$ cat config.mk
export PLATFORM = ihp-sg13g2
export DESIGN_NAME = vga_sync_monitor
export DESIGN_NICKNAME = d
export VERILOG_FILES = /design/src/rtl/vga_sync_monitor.sv
export SDC_FILE = /design/constraint.sdc
export NUM_CORES = 1
export LEC_CHECK = 0
export BUFFER_PORTS_ARGS = -buffer_cell sg13g2_buf_1
export CAP_MARGIN = 20
export CORE_ASPECT_RATIO = 0.6
export CORE_UTILIZATION = 53
export CTS_CLUSTER_SIZE = 8
export DETAILED_ROUTE_END_ITERATION = 16
export GPL_TIMING_DRIVEN = 1
export PLACE_DENSITY = 0.9
export SKIP_CTS_REPAIR_TIMING = 1
export SLEW_MARGIN = 40
export SYNTH_ARGS = -nofsm -noshare
export SYNTH_HDL_FRONTEND = slang
export SYNTH_SLANG_ARGS = --single-unit
$ cat constraint.sdc
create_clock -name CLOCK_50 -period 1.65 [get_ports CLOCK_50]
set_input_delay 0.165 -clock CLOCK_50 [delete_from_list [all_inputs] [get_ports CLOCK_50]]
set_output_delay 0.165 -clock CLOCK_50 [all_outputs]
set_load 0.01 [all_outputs]
$ cat src/rtl/vga_sync_monitor.sv
// rtl/vga_sync_monitor.sv - VGA output-bus timing checker with lock, sticky errors, frame count and pixel capture
//
// Samples the VGA bus on CLOCK_50 and measures line/frame timing once per pixel
// tick (VGA_CLK rising, seen as data).
// Optional build macro: CHECK_ACTIVE_EN compiles in the H/V active-area checks
// (err_flags[5:4]); without it those bits read 0.
//
// Ports:
//   CLOCK_50      in   system clock (sole clock)
//   resetn        in   asynchronous active-low reset
//   VGA_CLK       in   pixel clock, sampled as data
//   VGA_HS/VGA_VS in   syncs, active low
//   VGA_BLANK_N   in   high during active video
//   VGA_R/G/B     in   8-bit colour
//   clear_err     in   one-cycle pulse, clears err_flags
//   cap_x/cap_y   in   active-area coordinate of the capture pixel
//   locked        out  timing verified for a full frame
//   err_flags     out  sticky: [0] H period [1] H sync [2] V period [3] V sync [4] H active [5] V active
//   frame_count   out  frames completed while locked (wraps)
//   cap_rgb       out  {R,G,B} of captured pixel
//   cap_valid     out  one-cycle pulse when cap_rgb updates
`timescale 1ns/1ps
module vga_sync_monitor #(
    parameter int H_TOTAL  = 800,
    parameter int H_SYNC   = 96,
    parameter int H_ACTIVE = 640,
    parameter int V_TOTAL  = 525,
    parameter int V_SYNC   = 2,
    parameter int V_ACTIVE = 480,
    parameter int TIMEOUT  = 255
) (
    input  logic        CLOCK_50,
    input  logic        resetn,
    input  logic        VGA_CLK,
    input  logic        VGA_HS,
    input  logic        VGA_VS,
    input  logic        VGA_BLANK_N,
    input  logic [7:0]  VGA_R,
    input  logic [7:0]  VGA_G,
    input  logic [7:0]  VGA_B,
    input  logic        clear_err,
    input  logic [9:0]  cap_x,
    input  logic [8:0]  cap_y,
    output logic        locked,
    output logic [5:0]  err_flags,
    output logic [15:0] frame_count,
    output logic [23:0] cap_rgb,
    output logic        cap_valid
);

    localparam int TW = $clog2(TIMEOUT + 1);

    localparam logic [1:0] S_UNLOCKED = 2'd0;
    localparam logic [1:0] S_ACQUIRE  = 2'd1;
    localparam logic [1:0] S_LOCKED   = 2'd2;

    localparam logic [10:0] C_MAX = 11'h7FF;

    function automatic logic [10:0] sat_inc(input logic [10:0] v);
        return (v == C_MAX) ? v : v + 11'd1;
    endfunction

    logic          r_clk_prev;
    logic          r_hs_prev;
    logic          r_vs_prev;
    logic [10:0]   r_h_cnt;
    logic [10:0]   r_hs_low;
    logic [10:0]   r_h_act;
    logic [10:0]   r_lines;
    logic [10:0]   r_vs_lines;
    logic [10:0]   r_v_act;
    logic [TW-1:0] r_to;
    logic [1:0]    r_state;
    logic          r_fm;
    logic          r_cap_done;

    logic          w_tick;
    logic          w_hs_fall;
    logic          w_hs_rise;
    logic          w_vs_fall;
    logic          w_vs_rise;
    logic          w_h_act_nz;
    logic [11:0]   w_lines_meas;
    logic [10:0]   w_v_act_now;
    logic [10:0]   w_cap_xpos;
    logic          w_cap_hit;
    logic          w_to_hit;
    logic [5:0]    w_mis;
    logic          w_any_mis;
    logic [1:0]    w_state_nxt;
    logic          w_fm_nxt;
    logic [5:0]    w_err_set;
    logic          w_fc_inc;

    // VGA_CLK is only data here: a tick is its first high sample.
    assign w_tick    = VGA_CLK & ~r_clk_prev;
    assign w_hs_fall = w_tick &  r_hs_prev & ~VGA_HS;
    assign w_hs_rise = w_tick & ~r_hs_prev &  VGA_HS;
    assign w_vs_fall = w_tick &  r_vs_prev & ~VGA_VS;
    assign w_vs_rise = w_tick & ~r_vs_prev &  VGA_VS;

    assign w_h_act_nz = (r_h_act != 11'd0);

    // Line count for the closing frame includes the HS fall on this very tick.
    assign w_lines_meas = {1'b0, r_lines} + {11'd0, w_hs_fall};

    // Active-line count including the line that closes on this tick; a VS
    // fall starts a new frame at y=0.
    assign w_v_act_now = w_vs_fall ? 11'd0 :
                         (w_hs_fall && w_h_act_nz) ? sat_inc(r_v_act) : r_v_act;

    // x of the current pixel: an HS fall tick is the first tick of a new line.
    assign w_cap_xpos = w_hs_fall ? 11'd0 : r_h_act;

    assign w_to_hit = ~w_tick && (r_to == TW'(TIMEOUT - 1));

    always_comb begin
        w_mis    = 6'd0;
        w_mis[0] = w_hs_fall && (({1'b0, r_h_cnt} + 12'd1) != 12'(H_TOTAL));
        w_mis[1] = w_hs_rise && (r_hs_low != 11'(H_SYNC));
        w_mis[2] = w_vs_fall && (w_lines_meas != 12'(V_TOTAL));
        w_mis[3] = w_vs_rise && (r_vs_lines != 11'(V_SYNC));
`ifdef CHECK_ACTIVE_EN
        // Blanking-only lines carry no active video and are not checked.
        w_mis[4] = w_hs_fall && w_h_act_nz && (r_h_act != 11'(H_ACTIVE));
        w_mis[5] = w_vs_fall &&
                   (({1'b0, r_v_act} + {11'd0, w_hs_fall && w_h_act_nz}) != 12'(V_ACTIVE));
`else
        w_mis[5:4] = 2'b00;
`endif
    end

    assign w_any_mis = |w_mis;

    // Coordinates outside the active area can never be captured.
    assign w_cap_hit = w_tick && (r_state == S_LOCKED) && VGA_BLANK_N && !r_cap_done &&
                       (w_cap_xpos == {1'b0, cap_x}) && (w_v_act_now == {2'b00, cap_y}) &&
                       (w_cap_xpos < 11'(H_ACTIVE)) && (w_v_act_now < 11'(V_ACTIVE));

    always_comb begin
        w_state_nxt = r_state;
        w_fm_nxt    = r_fm;
        w_err_set   = 6'd0;
        w_fc_inc    = 1'b0;
        if (w_to_hit) begin
            w_state_nxt = S_UNLOCKED;
        end else if (w_tick) begin
            case (r_state)
                S_UNLOCKED: begin
                    if (w_vs_fall) begin
                        w_state_nxt = S_ACQUIRE;
                        w_fm_nxt    = 1'b0;
                    end
                end
                S_ACQUIRE: begin
                    if (w_vs_fall) begin
                        if (!r_fm && !w_any_mis) begin
                            w_state_nxt = S_LOCKED;
                        end else begin
                            w_fm_nxt = 1'b0;
                        end
                    end else if (w_any_mis) begin
                        w_fm_nxt = 1'b1;
                    end
                end
                S_LOCKED: begin
                    if (w_any_mis) begin
                        w_err_set   = w_mis;
                        w_state_nxt = S_UNLOCKED;
                    end else if (w_vs_fall) begin
                        w_fc_inc = 1'b1;
                    end
                end
                default: w_state_nxt = S_UNLOCKED;
            endcase
        end
    end

    always_ff @(posedge CLOCK_50 or negedge resetn) begin
        if (!resetn) begin
            r_clk_prev  <= 1'b0;
            r_hs_prev   <= 1'b1;
            r_vs_prev   <= 1'b1;
            r_h_cnt     <= 11'd0;
            r_hs_low    <= 11'd0;
            r_h_act     <= 11'd0;
            r_lines     <= 11'd0;
            r_vs_lines  <= 11'd0;
            r_v_act     <= 11'd0;
            r_to        <= '0;
            r_state     <= S_UNLOCKED;
            r_fm        <= 1'b0;
            r_cap_done  <= 1'b0;
            locked      <= 1'b0;
            err_flags   <= 6'd0;
            frame_count <= 16'd0;
            cap_rgb     <= 24'd0;
            cap_valid   <= 1'b0;
        end else begin
            r_clk_prev <= VGA_CLK;

            if (w_tick) begin
                r_to <= '0;
            end else if (r_to != TW'(TIMEOUT)) begin
                r_to <= r_to + 1'b1;
            end

            if (w_tick) begin
                r_hs_prev  <= VGA_HS;
                r_vs_prev  <= VGA_VS;
                r_h_cnt    <= w_hs_fall ? 11'd0 : sat_inc(r_h_cnt);
                r_hs_low   <= w_hs_fall ? 11'd1 : (!VGA_HS ? sat_inc(r_hs_low) : r_hs_low);
                r_h_act    <= w_hs_fall ? {10'd0, VGA_BLANK_N} :
                              (VGA_BLANK_N ? sat_inc(r_h_act) : r_h_act);
                r_lines    <= w_vs_fall ? 11'd0 : (w_hs_fall ? sat_inc(r_lines) : r_lines);
                r_vs_lines <= w_vs_fall ? {10'd0, w_hs_fall} :
                              ((w_hs_fall && !VGA_VS) ? sat_inc(r_vs_lines) : r_vs_lines);
                r_v_act    <= w_v_act_now;
                r_cap_done <= w_cap_hit | (r_cap_done & ~w_vs_fall);
            end

            r_state <= w_state_nxt;
            r_fm    <= w_fm_nxt;
            locked  <= (w_state_nxt == S_LOCKED);

            // A new error in the clearing cycle survives the clear.
            if (clear_err) begin
                err_flags <= w_err_set;
            end else begin
                err_flags <= err_flags | w_err_set;
            end

            if (w_fc_inc) begin
                frame_count <= frame_count + 16'd1;
            end

            cap_valid <= w_cap_hit;
            if (w_cap_hit) begin
                cap_rgb <= {VGA_R, VGA_G, VGA_B};
            end
        end
    end

endmodule

==> run metrics, run 1 <==
status=finished, violations left; failing checks=hold timing, fanout limit, setup timing; Setup violations, final=47; VDD IR max=15800 uV; CTS HTree Levels=5; synth top area cells=dfrbpq_1 49%, nor2_1 4.5%, xnor2_1 4.1%; fmax=475 MHz; yosys warns=1; initial antenna violation count=0; post-synth top area share=49.4%; port bufs=95; Simple-Gate Fraction of Synth Area=25.1%; Hold Slack=-0.00901 ns; final net count=1141; Synth top cells by count=127 x dfrbpq_1, 79 x nor2_1, 49 x nand2_1, 44 x nand3_1, 42 x o21ai_1; synthesized area=12600 sq um; CP Class=reg -> reg; Mapped Cells=731; relative slew slack=84.9%; final core occ=71.7%; Initial Util=54.1%; CTS Buf Count=49; hpwl dp=20700 um; Worst Setup Start Kind=register; Final Critical Period=2.11 ns; xor-xnor portion of the synthesized cell area=7.02%; largest family of logic cells by synthesized area=simple AND/OR/NAND/NOR gates; largest net degree at the start of global routing=17; routed len/inst=31.0 um; DR pass1 iterations=5; max-fanout violation count=1; Clock transition at path regs=0.03 ns; area leader, netlist=dfrbpq_1; CORE AREA=23300 sq um; DR WL Metal3=13500 um; row count=31; Overflow after GRT=0; die area=36200 sq um; RePlAce Congestion=0.523; Die Span Y=154 um; fraction of layout cells with a size suffix above 1=12.5%; DR vias/cell=6.70; CP Data Required Time=1.90 ns; critical path endpoint category=register; worst slew pin tran=0.378 ns; TAP cells=0; I/O pins=98; Power Dens Cells=606 nW/um^2; post-synthesis mux area share=4.12%; Slew Viols, Final=0; sequential fraction of the synthesis area=49.4%; compound-cell area share of the yosys netlist=7.96%; Detail Route Antenna Nets=0; top-count cell post-synth=dfrbpq_1; Worst Setup Slack, final=-0.456 ns; global-route wire length before repair=46800 um; CP arrival=2.35 ns; Ant. Diodes=0; Metal2 WL=16800 um; Tot GR Track Use=11.0%; Cell variety after synth=37; via count=7303; DR WL Metal4=3370 um; ys flop type=dfrbpq_1; Root Driver=buf_8; Syn-to-layout area delta=32.4%; DRT iter0 DRCs=827; Die X=234 um; # DRC=0; clock tree sinks=127; clock skew=0.0125 ns; Leakage=0.567 uW; hold violation count in the final report=1; HP Class=in -> reg; clock latency reported for the late side of the worst-skew pair=0.37 ns; TritonCTS clock tree=done; MaxCap Viol Count=0; synthesized area per cell=17.2 sq um; Routed WL=33800 um; vias in the first global route=6952; worst-path fanout max=8; Yosys reg bits=127; RSZ-0062 raised after global routing=yes; final worst path period share=128%; Clock Tree Buf Depth=3
metal layers:
metal   share of wire (%)  global-route usage (%)
Metal3                 40                    17.3
Metal4                 10                   0.599
Metal5               0.47                   0.163
Metal2                 50                    27.0
critical path, stage by stage (launching register included):
cell	delay [ns]
dfrbpq_2	0.19
nand4_1	0.13
buf_2	0.13
buf_2	0.10
nor4_2	0.13
nand3_1	0.14
a221oi_1	0.21
mux2_1	0.18
nand4_1	0.14
nor4_2	0.20
buf_8	0.15
buf_2	0.10
mux2_2	0.18
final cells by class:
cell class / instances / area (sq um)
inverter: 29 / 158
clock inverter: 1 / 5.44
sequential: 127 / 6230
clock buffer: 49 / 1500
tie: 2 / 14.5
timing repair buffer: 355 / 3120
multi-input combinational: 527 / 5660
fill: 896 / 6590
worst paths after layout:
path                                        startpoint                           to  slack [ns]  cells past startpoint
max                             r_v_act[2]$_DFFE_PN0P_       cap_rgb[0]$_DFFE_PN0P_       -0.46                     12
min                                        VGA_BLANK_N       r_h_act[0]$_DFFE_PN0P_      -0.009                      3
max reg2reg                     r_v_act[2]$_DFFE_PN0P_       cap_rgb[0]$_DFFE_PN0P_       -0.46                     12
min reg2reg                frame_count[15]$_DFFE_PN0P_  frame_count[15]$_DFFE_PN0P_        0.28                      1
max in group asynchronous                       resetn       cap_rgb[1]$_DFFE_PN0P_        0.97                      3
min in group asynchronous                       resetn      cap_rgb[18]$_DFFE_PN0P_        0.19                      1
power breakdown:
| group | internal, uW | switching [uW] | total, uW |
|---|---|---|---|
| clock | 2870 | 1240 | 4110 |
| sequential | 4560 | 139 | 4700 |
| combinational | 564 | 736 | 1300 |
| total | 7990 | 2120 | 10100 |
cells in the final DEF (no fill, tap or decap), types with 7 or more instances in the layout:
cell           netlist  final
nor4_1              11     10
nand4_1             26     26
a22oi_1              9      9
mux2_1              22     22
buf_8                9     43
a21oi_1             29     27
nor2b_1             14     12
nand2b_1            20     19
xnor2_1             36     36
a221oi_1            11     11
nand2_2              0      8
buf_2                8     28
buf_1               19    286
o21ai_1             42     42
dlygate4sd3_1        0     24
a21o_1               8      8
nand2_1             49     41
xor2_1              25     25
and3_1              13     13
and2_1              15     14
inv_1               29     30
buf_16               2     18
nor3_1              26     24
and4_1              11     10
nor2_1              79     77
nor4_2               6      7
nand3_1             44     44
dfrbpq_1           127    125
state kept, by name (all words and copies together) (netlist names):
name and cells:
cap_rgb 24, frame_count 16, r_h_act 11, r_h_cnt 11, r_hs_low 11, r_lines 11, r_v_act 11, r_vs_lines 11
r_to 8, err_flags 4, r_state 2, cap_valid 1, locked 1, r_cap_done 1, r_clk_prev 1, r_fm 1
r_hs_prev 1, r_vs_prev 1
cell families after synthesis:
logic type | count (synthesis)
buffers and inverters | 76
and+or+nand+nor | 339
AOI/OAI and AO/OA | 99
muxes | 28
xor gates and xnor gates | 61
other | 1
DFF | 127
stage by stage:
| stage | TNS (ns) | cell area, sq um | cells | power, uW | worst slack (ns) |
|---|---|---|---|---|---|
| 2_1_floorplan | -3.15 | 12600 | 732 | 5440 | -0.140 |
| 3_3_place_gp | -10.35 | 14400 | 996 | 5730 | -0.365 |
| 3_5_place_dp | -12.41 | 14400 | 996 | 5800 | -0.409 |
| 4_1_cts | -13.10 | 15900 | 1046 | 9880 | -0.460 |
| 5_1_grt | -18.03 | 16700 | 1090 | 10400 | -0.564 |
| 6_report | -12.72 | 16700 | 1090 | 10100 | -0.456 |
Note: power is estimated with default switching activity, not from simulation.
==> inputs of run 2 (changes only) <==
- CORE_MARGIN: unset -> 30
==> run 2 against run 1 <==
  * Worst hold slack better by 0.0063 ns
  * Non-clock buffer count is 5 lower
  * Register-to-register slack worse by 0.13 ns
  * The flow still finishes with violations (hold timing, fanout limit, setup timing)
==> run metrics, run 2 (synthesis gave the netlist of run 1 again) <==
clock tree sinks=127 (unchanged); Tot GR Track Use=8.60% (-2.4 points); Sw Ratio=20.9% (-0.048 points); final worst path period share=135% (+7.8 points); Metal2 WL=17100 um (+1.8%); CTS HTree Levels=5 (unchanged); Clock Tree Buf Depth=3 (unchanged); clock latency reported for the late side of the worst-skew pair=0.37 ns (about the same); status=finished, violations left; critical path endpoint category=register; MaxCap Viol Count=0 (unchanged); I/O pins=98 (unchanged); post-placement cell count=990 (-0.60%); Finished Layout Cells=1085 (-0.46%); Root Driver=buf_8; Routed WL=35300 um (+4.5%); fin area=16800 sq um (+0.54%); largest net degree at the start of global routing=17 (unchanged); TritonCTS clock tree=done; Worst Setup Start Kind=register; hpwl dp=22500 um (+8.7%); RePlAce Congestion=0.558 (+6.7%); Hold Slack=-0.00275 ns (+0.00626 ns); largest registers=cap_rgb: 24 flops, frame_count: 16 flops; relative slew slack=87.0% (+2.0 points); Detail Route Antenna Nets=0 (unchanged); Setup violations, final=45 (-4.3%); Initial Util=54.1% (unchanged); initial antenna violation count=0 (unchanged); DR WL Metal4=3630 um (+7.6%); routed len/inst=32.6 um (+5.0%); worst-path fanout max=7 (-1); TAP cells=0 (unchanged); final net count=1136 (-0.44%); Syn-to-layout area delta=33.2%; Worst Setup Slack, final=-0.584 ns (-0.129 ns); CP Class=reg -> reg; Top reg by flops=cap_rgb; Clock transition at path regs=0.03 ns (about the same); most common cell after layout, fill and taps aside=buf_1; CTS Buf Count=49 (unchanged); Final Critical Period=2.23 ns (+0.129 ns); port bufs=95 (unchanged); DRT iter0 DRCs=686 (-17%); global-route wire length before repair=46500 um (-0.69%); CP arrival=2.48 ns (+0.13 ns); clock share of power=40.9% (+0.2 points); vias in the first global route=6919 (-0.47%); CORE AREA=23300 sq um (unchanged); Leakage=0.563 uW (-0.65%); failing checks=hold timing, fanout limit, setup timing; most frequent cells in the layout=279 x buf_1, 122 x dfrbpq_1, 78 x nor2_1; Die X=259 um (+11%); RSZ-0062 raised after global routing=yes; die area=46500 sq um (+29%); fraction of layout cells with a size suffix above 1=13.5% (+0.98 points); Overflow after GRT=0 (unchanged); Power Dens Cells=601 nW/um^2 (-0.70%); clock skew=0.00922 ns (-0.00323 ns); HP Class=in -> reg; via count=7404 (+1.4%); DR vias/cell=6.82 (+1.9%); Ant. Diodes=0 (unchanged); Die Span Y=179 um (+16%); fmax=448 MHz (-5.8%); number of flip-flops in the largest register=24 (unchanged); row count=31 (unchanged); DR pass1 iterations=5 (unchanged); Slew Viols, Final=0 (unchanged); placed cell area=14300 sq um (-0.77%); worst slew pin tran=0.327 ns (-0.0513 ns); Reg power frac=46.6% (about the same); Net Sw Power=2110 uW (-0.39%); CP Data Required Time=1.89 ns (about the same); Internal=7990 uW (about the same); VDD IR max=13600 uV (-14%); Combinational Power Share=12.5% (-0.4 points); # DRC=0 (unchanged); final core occ=72.1% (+0.39 points); hold violation count in the final report=1 (unchanged); max-fanout violation count=1 (unchanged); DR WL Metal3=14300 um (+5.6%)
==> run 2: final cells by class <==
| class | instances | area [sq um] |
|---|---|---|
| tie cells | 2 | 14.5 |
| multi-input cells | 527 | 5670 |
| clock buffers | 49 | 1500 |
| clock inverters | 1 | 5.44 |
| fillers | 917 | 6500 |
| flip-flops and latches | 127 | 6230 |
| inverters | 29 | 158 |
| repair buffers | 350 | 3200 |
==> run 2: stage by stage <==
step | setup TNS, ns | total power [uW] | setup WS (ns) | hold slack [ns]
after floorplan | -3.15 | 5440 | -0.140 | 0.197
after global placement | -10.88 | 5690 | -0.399 | 0.268
after detailed placement | -14.24 | 5760 | -0.470 | 0.272
after CTS | -15.68 | 9810 | -0.508 | -0.0803
after global routing | -22.06 | 10300 | -0.611 | -0.00780
final | -19.90 | 10100 | -0.584 | -0.00275
==> run 2: final timing paths <==
check	endpoint	depth (start not counted)	from	slack, ns
max	cap_rgb[3]$_DFFE_PN0P_	12	r_v_act[2]$_DFFE_PN0P_	-0.58
min	r_h_act[0]$_DFFE_PN0P_	3	VGA_BLANK_N	-0.003
max reg2reg	cap_rgb[3]$_DFFE_PN0P_	12	r_v_act[2]$_DFFE_PN0P_	-0.58
min reg2reg	frame_count[3]$_DFFE_PN0P_	1	frame_count[3]$_DFFE_PN0P_	0.29
max in group asynchronous	r_h_act[2]$_DFFE_PN0P_	3	resetn	0.92
min in group asynchronous	r_vs_lines[9]$_DFFE_PN0P_	2	resetn	0.33
==> run 2: power groups by stage <==
stage	Combinational [uW]	Sequential [uW]	Clock (uW)
3_3_place_gp	991	4700	0
5_1_grt	1350	4720	4260
3_5_place_dp	1050	4710	0
4_1_cts	1070	4690	4050
2_1_floorplan	741	4700	0
6_report	1260	4700	4130
==> run 2: worst max-delay path: stages (launching register included) <==
cell	delay (ns)
dfrbpq_1	0.18
nand4_1	0.21
buf_2	0.15
buf_1	0.08
nor4_2	0.16
nor2_1	0.07
a221oi_1	0.22
xnor2_1	0.15
nand4_1	0.18
nor4_2	0.27
buf_8	0.16
buf_2	0.09
mux2_2	0.18
==> run 2: per-layer routing <==
metal,up-vias,track usage [%],part of all wire (%)
Metal3,577,14.0,40
Metal4,38,0.390,10
Metal5,-,0.0523,1.0
Metal1,3356,-,-
Metal2,3433,20.7,48
==> inputs of run 3 (changes only) <==
- CORE_UTILIZATION: 53 -> 55
- PLACE_DENSITY: 0.9 -> 0.89
- clock period: 1.65 -> 2.45 ns (I/O delays scaled with it)
==> run 3 against run 2 <==
  * The run ends with fanout limit unresolved
  * Non-clock buffer count is 196 lower
  * Sequential share of layout area up 5.4 points
  * Die area is 2.6% lower
  * Clock power fell by 35%
  * Highest routed layer is now Metal4
  * Worst setup slack improved by 0.71 ns
  * Final cell count down 18%
  * First-iteration DRC count decreased by 58%
  * Critical path type unchanged
  * Count of clock-buffer cells in the layout unchanged
  * Worst hold slack improved by 0.062 ns
  * Routed wire length fell by 28%
  * Register-to-register slack gained 0.71 ns
==> run metrics, run 3 (synthesis gave the netlist of run 1 again) <==
largest net degree at the start of global routing=17 (unchanged); DRT iter0 DRCs=285 (-58%); die area=45300 sq um (-2.6%); # DRC=0 (unchanged); final worst path period share=94.8% (-41 points); Leakage=0.574 uW (+1.9%); failing checks=fanout limit; Power Dens Cells=441 nW/um^2 (-27%); Clock transition at path regs=0.02 ns (about the same); CP arrival=2.56 ns (+0.08 ns); Overflow after GRT=0 (unchanged); hold violation count in the final report=0 (-1); Sw Ratio=18.9% (-2.0 points); row count=30 (-3.2%); CORE AREA=22100 sq um (-5.1%); worst slew pin tran=0.350 ns (+0.0235 ns); RePlAce Congestion=0.558 (about the same); DR vias/cell=6.52 (-4.4%); TAP cells=0 (unchanged); critical path endpoint category=register; vias in the first global route=6042 (-13%); Detail Route Antenna Nets=0 (unchanged); Worst Setup Slack, final=0.128 ns (+0.712 ns); Setup violations, final=0 (-100%); Internal=5230 uW (-35%); routed len/inst=28.6 um (-12%); clock share of power=41.8% (+0.9 points); RSZ-0062 raised after global routing=no; Tot GR Track Use=7.46% (-1.1 points); most common cell after layout, fill and taps aside=buf_1; clock latency reported for the late side of the worst-skew pair=0.36 ns (about the same); initial antenna violation count=0 (unchanged); DR pass1 iterations=5 (unchanged); final net count=940 (-17%); VDD IR max=8010 uV (-41%); via count=5797 (-22%); Net Sw Power=1220 uW (-42%); fraction of layout cells with a size suffix above 1=8.32% (-5.1 points); setup TNS=0 ns (+19.90 ns); global-route wire length before repair=39700 um (-15%); CP Class=reg -> reg; Initial Util=57.0% (+2.9 points); Reg power frac=49.7% (+3.1 points); largest registers=cap_rgb: 24 flops, frame_count: 16 flops; Routed WL=25500 um (-28%); pre-CTS WS=0.133 ns (+0.603 ns); Syn-to-layout area delta=16.1%; port bufs=95 (unchanged); max-fanout violation count=1 (unchanged); CTS HTree Levels=5 (unchanged); Top reg by flops=cap_rgb; most frequent cells in the layout=147 x buf_1, 127 x dfrbpq_1, 79 x nor2_1; status=finished, violations left; Slew Viols, Final=0 (unchanged); Combinational Power Share=8.5% (-4.0 points); fmax=431 MHz (-3.8%); HP Class=in -> reg; clock skew=0.00873 ns (-0.000494 ns); Clock Tree Buf Depth=3 (unchanged); CTS Buf Count=49 (unchanged); MaxCap Viol Count=0 (unchanged); Ant. Diodes=0 (unchanged); Root Driver=buf_8; I/O pins=98 (unchanged); Die X=255 um (-1.4%); relative slew slack=86.0% (-0.94 points); Final Critical Period=2.32 ns (+0.0881 ns); clock tree sinks=127 (unchanged); Die Span Y=177 um (-1.2%); Worst Setup Start Kind=register; number of flip-flops in the largest register=24 (unchanged); worst-path fanout max=7 (unchanged); hpwl dp=19400 um (-14%); CP Data Required Time=2.69 ns (+0.80 ns); TritonCTS clock tree=done
## run 3: layer usage
| metal | vias to the layer above | wire length, um | GRT usage [%] |
|---|---|---|---|
| Metal2 | 2676 | 12600 | 17.3 |
| Metal4 | 0 | 814 | 0.193 |
| Metal1 | 2955 | - | - |
| Metal3 | 166 | 12000 | 12.9 |
| Metal5 | - | 0 | 0 |
## run 3: area by class of cell
| class | instances | area, sq um |
|---|---|---|
| clock buffer | 49 | 1500 |
| multi-input combinational | 527 | 5570 |
| tie | 2 | 14.5 |
| clock inverter | 1 | 5.44 |
| inverter | 29 | 158 |
| timing repair buffer | 154 | 1150 |
| fill | 998 | 7470 |
| sequential | 127 | 6220 |
## run 3: metrics by stage
step	std cells	utilization [%]	hold WS, ns	cell area, sq um	power, uW
after CTS	888	66.1	-0.0292	14600	6450
after detailed placement	838	59.3	0.273	13100	3750
after global routing	889	66.2	0.0407	14600	6630
after global placement	838	59.3	0.267	13100	3730
final	889	66.2	0.0588	14600	6450
after floorplan	732	-	0.271	12600	3650
## run 3: critical path, stage by stage (launching register included)
cell,delay [ns]
dfrbpq_1,0.20
nand4_1,0.33
nor3_1,0.27
nand4_1,0.29
mux2_2,0.22
nand3_1,0.08
nand4_1,0.15
nor4_2,0.15
buf_8,0.12
buf_1,0.17
mux2_2,0.22
## run 3: path summary, 6_finish.rpt
path                                             startpoint                           to  slack [ns]  cells after the start
worst max-delay path                 r_v_act[3]$_DFFE_PN0P_       cap_rgb[1]$_DFFE_PN0P_        0.13                     10
max in group asynchronous                            resetn      r_hs_low[2]$_DFFE_PN0P_        1.53                      4
worst min register to register  frame_count[15]$_DFFE_PN0P_  frame_count[15]$_DFFE_PN0P_        0.27                      1
worst max register to register       r_v_act[3]$_DFFE_PN0P_       cap_rgb[1]$_DFFE_PN0P_        0.13                     10
min in group asynchronous                            resetn    r_vs_lines[9]$_DFFE_PN0P_        0.19                      1
worst min-delay path                            VGA_BLANK_N       r_h_act[0]$_DFFE_PN0P_        0.06                      3
## run 3: power by group through the flow
stage,Clock (uW),Combinational (uW),Sequential [uW]
floorplan,0,487,3160
global placement,0,515,3220
detailed placement,0,526,3220
CTS,2710,536,3200
global route,2810,599,3220
finish,2700,549,3210
